File: src/rtl/cipher_pkg.sv
// ---------------------------------------------------------------------------
// cipher_pkg
// Shared definitions for the 4-bit-cell cipher datapath: cell width, text
// length, nibble/matrix/text types, the matrix<->text cell ordering used by
// both the matrix loader and matrix_text, and the matrix_text FSM states.
// No ports (package).
// ---------------------------------------------------------------------------
package cipher_pkg;

  localparam int NIBBLE_W = 4;
  localparam int CELLS    = 16;

  typedef logic [NIBBLE_W-1:0]     nibble_t;
  typedef nibble_t [0:3][0:3]      state_mat_t;
  typedef nibble_t [CELLS-1:0]     text_vec_t;

  typedef enum logic {
    ST_IDLE = 1'b0,
    ST_SEND = 1'b1
  } mt_state_e;

  // Text position of matrix cell [i][j]; cell [0][0] is the most significant
  // nibble of the text vector. The loader uses this same function, so both
  // ends of the datapath agree on ordering by construction.
  function automatic int cell_idx(input int i, input int j);
    return CELLS - 1 - (4 * i + j);
  endfunction

endpackage

File: src/rtl/matrix_text_if.sv
// ---------------------------------------------------------------------------
// matrix_text_if
// Bundles the matrix input handshake and the nibble output stream of
// matrix_text.
//   st_matrix/in_valid/in_ready : 4x4 state matrix handshake
//   text                        : registered flattened text vector
//   nib_out/nib_valid/nib_ready : nibble stream with backpressure
//   text_done                   : one-cycle pulse after the last nibble
// Modports: slave = matrix_text side, master = producer/consumer side.
// ---------------------------------------------------------------------------
interface matrix_text_if;
  import cipher_pkg::*;

  state_mat_t st_matrix;
  logic       in_valid;
  logic       in_ready;
  text_vec_t  text;
  nibble_t    nib_out;
  logic       nib_valid;
  logic       nib_ready;
  logic       text_done;

  modport slave (
    input  st_matrix, in_valid, nib_ready,
    output in_ready, text, nib_out, nib_valid, text_done
  );

  modport master (
    output st_matrix, in_valid, nib_ready,
    input  in_ready, text, nib_out, nib_valid, text_done
  );

endinterface

File: src/rtl/matrix_text.sv
// ---------------------------------------------------------------------------
// matrix_text
// Inverse of the text/key matrix loader. Captures a finished 4x4 nibble state
// matrix, flattens it into the 16-nibble text vector and streams the nibbles
// out one per handshake.
// Ports:
//   clck : clock, rising edge
//   rst  : asynchronous active-high reset
//   bus  : matrix_text_if.slave (matrix handshake, text, nibble stream,
//          text_done)
// Parameters:
//   NIBBLE_W  : cell width
//   MSB_FIRST : 1 streams text[15] first, 0 streams text[0] first
// ---------------------------------------------------------------------------
module matrix_text
  import cipher_pkg::*;
#(
  parameter int NIBBLE_W  = 4,
  parameter bit MSB_FIRST = 1'b1
) (
  input  logic         clck,
  input  logic         rst,
  matrix_text_if.slave bus
);

  mt_state_e                      state_p0;
  mt_state_e                      state_d;
  logic [3:0]                     cnt_p0;
  logic [CELLS-1:0][NIBBLE_W-1:0] text_p0;
  logic [CELLS-1:0][NIBBLE_W-1:0] text_map;
  logic                           done_p0;

  logic                           in_ready_c;
  logic                           nib_valid_c;
  logic                           take_in;
  logic                           take_nib;
  logic                           last_nib;
  logic [3:0]                     sel;
  logic [NIBBLE_W-1:0]            nib_sel;

  // Matrix -> text flattening, same ordering as the loader.
  for (genvar gi = 0; gi < 4; gi++) begin : g_row
    for (genvar gj = 0; gj < 4; gj++) begin : g_col
      assign text_map[cell_idx(gi, gj)] = bus.st_matrix[gi][gj];
    end
  end

  assign take_in  = bus.in_valid && in_ready_c;
  assign take_nib = nib_valid_c && bus.nib_ready;
  assign last_nib = (cnt_p0 == 4'd15);

  // ---- stage p0: state register ----
  always_ff @(posedge clck or posedge rst) begin
    if (rst) begin
      state_p0 <= ST_IDLE;
    end else begin
      state_p0 <= state_d;
    end
  end

  always_comb begin
    state_d = state_p0;
    case (state_p0)
      ST_IDLE: if (take_in)             state_d = ST_SEND;
      ST_SEND: if (take_nib && last_nib) state_d = ST_IDLE;
      default:                          state_d = ST_IDLE;
    endcase
  end

  // Handshake outputs decode the state register only.
  always_comb begin
    in_ready_c  = (state_p0 == ST_IDLE);
    nib_valid_c = (state_p0 == ST_SEND);
  end

  // ---- stage p0: text, nibble counter, completion pulse ----
  always_ff @(posedge clck or posedge rst) begin
    if (rst) begin
      text_p0 <= '0;
      cnt_p0  <= '0;
      done_p0 <= 1'b0;
    end else begin
      done_p0 <= take_nib && last_nib;
      if (take_in) begin
        text_p0 <= text_map;
        cnt_p0  <= '0;
      end else if (take_nib) begin
        // Wraps to 0 after the 16th nibble; the wrapped value is never used.
        cnt_p0 <= cnt_p0 + 4'd1;
      end
    end
  end

  // Output nibble is a pure mux of registered text by registered counter.
  always_comb begin
    sel     = MSB_FIRST ? (4'd15 - cnt_p0) : cnt_p0;
    nib_sel = text_p0[sel];
  end

  assign bus.in_ready  = in_ready_c;
  assign bus.nib_valid = nib_valid_c;
  assign bus.nib_out   = nib_sel;
  assign bus.text      = text_p0;
  assign bus.text_done = done_p0;

endmodule

File: src/flat_wrapper.sv
// flat-port wrapper written by rule: the top's interface ports become plain ports
module matrix_text_flat import cipher_pkg::*;
#(
  parameter int NIBBLE_W  = 4,
  parameter bit MSB_FIRST = 1'b1
)
  (clck, rst, bus_st_matrix, bus_in_valid, bus_nib_ready, bus_in_ready, bus_text, bus_nib_out, bus_nib_valid, bus_text_done);
  matrix_text_if bus_i ();
  input  logic clck;
  input  logic rst;
  input wire logic [$bits(bus_i.st_matrix)-1:0] bus_st_matrix;
  input wire logic [$bits(bus_i.in_valid)-1:0] bus_in_valid;
  input wire logic [$bits(bus_i.nib_ready)-1:0] bus_nib_ready;
  output wire logic [$bits(bus_i.in_ready)-1:0] bus_in_ready;
  output wire logic [$bits(bus_i.text)-1:0] bus_text;
  output wire logic [$bits(bus_i.nib_out)-1:0] bus_nib_out;
  output wire logic [$bits(bus_i.nib_valid)-1:0] bus_nib_valid;
  output wire logic [$bits(bus_i.text_done)-1:0] bus_text_done;
  assign bus_i.st_matrix = bus_st_matrix;
  assign bus_i.in_valid = bus_in_valid;
  assign bus_i.nib_ready = bus_nib_ready;
  assign bus_in_ready = bus_i.in_ready;
  assign bus_text = bus_i.text;
  assign bus_nib_out = bus_i.nib_out;
  assign bus_nib_valid = bus_i.nib_valid;
  assign bus_text_done = bus_i.text_done;
  matrix_text #(.NIBBLE_W(NIBBLE_W), .MSB_FIRST(MSB_FIRST)) u_core (.clck(clck), .rst(rst), .bus(bus_i));
endmodule
File: config.mk
export PLATFORM = asap7
export DESIGN_NAME = matrix_text_flat
export DESIGN_NICKNAME = d
export VERILOG_FILES = /design/src/rtl/cipher_pkg.sv /design/src/rtl/matrix_text_if.sv /design/src/rtl/matrix_text.sv /design/src/flat_wrapper.sv
export SDC_FILE = /design/constraint.sdc
export NUM_CORES = 1
export LEC_CHECK = 0
export ABC_CLOCK_PERIOD_IN_PS = 260
export BUFFER_PORTS_ARGS = -buffer_cell BUFx2_ASAP7_75t_R
export CAP_MARGIN = 20
export CORE_MARGIN = 1
export CORE_UTILIZATION = 44
export CORNER = BC
export DETAILED_ROUTE_END_ITERATION = 10
export PLACE_DENSITY = 0.8
export SLEW_MARGIN = 20
export SYNTH_ARGS = -nofsm -noshare
export SYNTH_HDL_FRONTEND = slang
export SYNTH_SLANG_ARGS = --single-unit
File: constraint.sdc
# times in ps, capacitances in fF
create_clock -name clck -period 260 [get_ports clck]
set_clock_uncertainty 10 [all_clocks]
set_input_delay 52 -clock clck [delete_from_list [all_inputs] [get_ports clck]]
set_output_delay 52 -clock clck [all_outputs]
set_load 10 [all_outputs]
After elaboration in Yosys (flattened, before gate mapping). Index checks and enable logic that the tools add are counted.

Bits in latches: 0. Flip-flop bits (word level): 70. Bits of input ports: 68. Memory bits (writable): 0. Word-level logic and storage cells: 35. ROM bits: 0. Memories kept: 0.

Eq/ne operators: 1. $lt $le $gt $ge: 1. Shift operators: 0. Muxes and demuxes: 7. Multipliers: 0. Bitwise gates (word level): 1. Div/mod/pow operators: 0. Reductions and logical operators: 4. Add/sub/neg operators: 2.

Operators by type and width (count): $bmux 4 s4 (1); $mux 4 (3); $lt 4x5->1 const B (1); $add 4x1->4 const B (1); $eq 4x4->1 const B (1); $sub 4x4->4 const A (1); $logic_and 1x1->1 (3); $mux 1 (2); $pmux 1 s2 (1); $reduce_bool 2->1 (1); $not 1->1 (1).

Longest topological paths before layout.
Depth in word-level cells: 4. Gate-level depth with buffers: 6. Mapped depth without buffers: 5.

Worst setup path after synthesis. Ideal clock, no wire load.

Path type: register to output. Start: register u_core.cnt_p0[0]. End: output port bus_nib_out[3]. Buffers on the path: 1. Stages on the path, launching flop included: 7. Path slack: 20.1 ps. Arrival: 177.9 ps. Cell sequence: DFFASRHQNx1 > AND2x4 > BUFx12f > AO221x1 > INVx1 > AO221x1 > OA31x2.

Cells in the longest elaborated chain, start to end: 3.

RTL lines: from (decl) (RTL line matrix_text.sv:28) `logic [3:0] cnt_p0;`; from (signal assigned) (RTL line matrix_text.sv:89) `cnt_p0 <= cnt_p0 + 4'd1;`; $sub 4x4->4 (RTL line matrix_text.sv:96) `sel = MSB_FIRST ? (4'd15 - cnt_p0) : cnt_p0;`; $bmux 4 s4 (RTL line matrix_text.sv:97) `nib_sel = text_p0[sel];`; $mux 4 (implied by the code) (RTL line matrix_text.sv:97); to (decl) (RTL line flat_wrapper.sv:16) `output wire logic [$bits(bus_i.nib_out)-1:0] bus_nib_out;`.

No other way between the ends. The select of a mux whose other input is x is not followed.

Worst setup path in the final report.
Start: register u_core.cnt_p0[0]. End: output port bus_nib_out[0].

Same word-level chain as after synthesis.

==> key figures <==
Global routing
  • Largest net degree at the start of global routing: between 50 and 60
  • Overflow after GRT: 0
  • Vias in the first global route: approximately 4000
  • First-pass GRT wire length: a little under 2000 um
  • All-Layer GR Usage: 0.0943

Floorplanning
  • Core Region: around 120 um^2
  • Die width: ~13 um
  • Initial Utilization: 0.446
  • Die height: around 13 um
  • I/O pins: 139
  • Total die area: ~170 um^2
  • Num rows: 40

STA
  • Max-slew violation count: 0
  • Worst slew pin tran: around 110 ps
  • Setup TNS Final: -135 ps
  • Minimum hold slack: about 8.1 ps
  • F_max: between 3000 and 4000 MHz
  • Min Tclk post-route: slightly below 300 ps
  • Final period utilization: 1.14
  • Post-route worst setup slack: -35.5 ps
  • Slew HR: 0.657
  • Final hold vios: 0
  • Final setup fails: 4
  • RSZ-0062 raised after global routing: true

Finish
  • Fill count: roughly 600
  • Share of layout cells above drive strength 1: 0.446
  • Post-layout nets: ~640
  • Ant. Diodes: 0
  • Synth-to-layout area growth: 33.2%
  • Layout Cells excl Fill: between 600 and 700

Logic synthesis
  • Async S/R FF share, synth: 1.00
  • Top FF cell, synth: DFFASRHQNx1
  • Synthesized area per cell: ~0.15 um^2
  • Post-synthesis sequential area ratio: 0.508
  • #FFs+latches synth: 70
  • Post-Syn Area: approximately 52 um^2
  • Post-synth top cells: 71 x INVx1, 70 x DFFASRHQNx1, 66 x NAND2x1, 66 x OA21x2, 20 x AO221x1
  • YS warnings: 1
  • Top cell type's share of synthesized area: 0.508
  • Post-Synthesis Cells: approximately 360
  • Most common cell in the synthesized netlist: INVx1
  • Top cell type by total area after synthesis: DFFASRHQNx1
  • Top cells by area, synth: DFFASRHQNx1 51%, OA21x2 13%, NAND2x1 11%
  • Unique masters post-synth: 24

Route
  • DR WL/cell: just under 2 um
  • DRC viols: 0
  • Final wirelength: about 1300 um
  • 1st-iter DRT viols: 89
  • Routed via count: about 4100
  • DRT Pass-1 Iters: 3
  • Remaining antenna violation count: 0
  • Vias per Instance: between 6 and 7

Worst hold path
  • Hold Path Class: in2reg

Power and ir drop
  • VDD IR-drop max: about 0.019 V
  • Power Density: roughly 45000 nW/um^2
  • Static Leakage: between 30 and 40 nW

Clock network
  • CTS sink cnt: 70
  • Clk Latency, worst-skew pair: 46 ps
  • Root Buffer: BUFx4
  • Clk buf depth: 2
  • Clk slew on worst S/H paths: 16 ps
  • CTS tree: done
  • Total CTS buffers: 9
  • H-tree Lvls: 3

Worst setup path
  • Startpoint types: flop
  • Worst path arrival time: roughly 230 ps
  • Ordered list of cells on the worst path: BUFx3 > INVx3 > AND2x4 > AO221x1 > OA211x2 > NOR2x2 > BUFx6f
  • CP peak stage delay: ~57 ps
  • CP Class: reg2out
  • CP max FO: 5
  • Crit. End Element: output pin
  • CP delay by family, top: flip-flops
  • Worst endpoint required time: roughly 200 ps
  • Worst Path Buf+Inv: 3
  • Slowest CP cell: DFFASRHQNx1

Outcome
  • Status: finished with violations
  • Failing checks: setup timing

Job
  • Max Cap Viol: 0

Placed design
  • Final GP Congestion: roughly 0.6
  • HPWL after DPL: slightly below 1000 um
  • PortBufs: around 140
  • Post-place setup slack: 1.60 ps
  • Placed cells: between 600 and 700
## final timing paths
check	cells past startpoint	slack, ps	startpoint	to
min in group asynchronous	2	9	rst	u_core.bus.text[18]$_DFFE_PP0P_
worst max register to register	3	64	u_core.bus.nib_valid$_DFF_PP0_	u_core.bus.text[48]$_DFFE_PP0P_
worst min-delay path	2	8	bus_st_matrix[5]	u_core.bus.text[5]$_DFFE_PP0P_
worst max-delay path	7	-36	u_core.cnt_p0[0]$_DFFE_PP0P_	bus_nib_out[0]
worst min register to register	2	42	u_core.bus.text[9]$_DFFE_PP0P_	u_core.bus.text[9]$_DFFE_PP0P_
max in group asynchronous	3	166	rst	u_core.bus.text[34]$_DFFE_PP0P_
## metal layers
| metal | track usage | vias to the layer above | routed length (um) | share of wire |
|---|---|---|---|---|
| M1 | - | 1523 | - | - |
| M2 | 0.210 | 2201 | 446 | 0.35 |
| M3 | 0.181 | 322 | 602 | 0.47 |
| M4 | 0.0317 | 94 | 147 | 0.11 |
| M5 | 0.0445 | 0 | 83 | 0.065 |
| M6 | 0 | 0 | 0 | 0 |
| M7 | 0 | - | 0 | 0 |
## power by group
part           internal, W  total [W]  switching (W)
registers         0.000737   0.000989       0.000252
logic             0.000714    0.00188        0.00116
clock network     0.000128   0.000260       0.000132
## cells in the final DEF, fill, tap and decap left out
cell	count
AO221x1	20
NAND2x1	65
OA21x2	66
INVx1	70
AND2x4	5
NOR2x2	4
BUFx8	2
BUFx6f	8
AO21x1	4
AOI22x1	6
BUFx4	9
AO22x1	6
BUFx2	136
AND2x2	4
OA31x2	1
AND3x1	5
OR3x1	2
TIEHIx1	70
DFFASRHQNx1	70
INVx3	3
BUFx3	9
INVx2	1
OA211x2	6
NAND2x2	1
XNOR2x2	2
AOI221x1	1
## worst reg2reg max path: cells and delay by family (launching register included)
family          cells  stage delay, ps
compound gates      1              58
simple gates        1              29
buf+inv             1              32
flops               1              53
## timing repair
action,4_1_cts,5_1_grt
endpoints found under the setup margin,4,4
pin swaps,6,4
hold buffers,0,0
setup buffers,5,0
gates cloned,3,1
resized for setup,14,1
## layout make-up
cell class              count  area, um^2  area share
clock inverters             1      0.0729     0.00105
repair buffers            151        11.7       0.168
well taps                  80        2.33      0.0335
tie cells                  70        3.06      0.0440
clock buffers              13        1.41      0.0203
flip-flops and latches     70        26.5       0.381
multi-input cells         198        21.2       0.305
inverters                  73        3.27      0.0469
## kinds of logic after synthesis
family          after synthesis  share of synthesized area
compound gates              110                      0.245
xor+xnor                      2                    0.00614
buf+inv                      92                     0.0957
flops                        70                      0.508
other cells                   1                   0.000837
simple gates                 82                      0.145
## stage by stage
step	cell area [um^2]	utilization	total power [W]
final	69.6	0.594	0.00313
after global routing	69.6	0.594	0.00321
after CTS	69.5	0.593	0.00313
after detailed placement	66.9	0.571	0.00281
after global placement	66.9	0.571	0.00280
after floorplan	55.3	-	0.00244
## flip-flops by register name, summed over array words and instances, names as in the netlist
register              cells
u_core.bus.text          64
u_core.cnt_p0             4
u_core.bus.text_done      1
u_core.bus.nib_valid      1
Power figures use the tool's default switching activity.
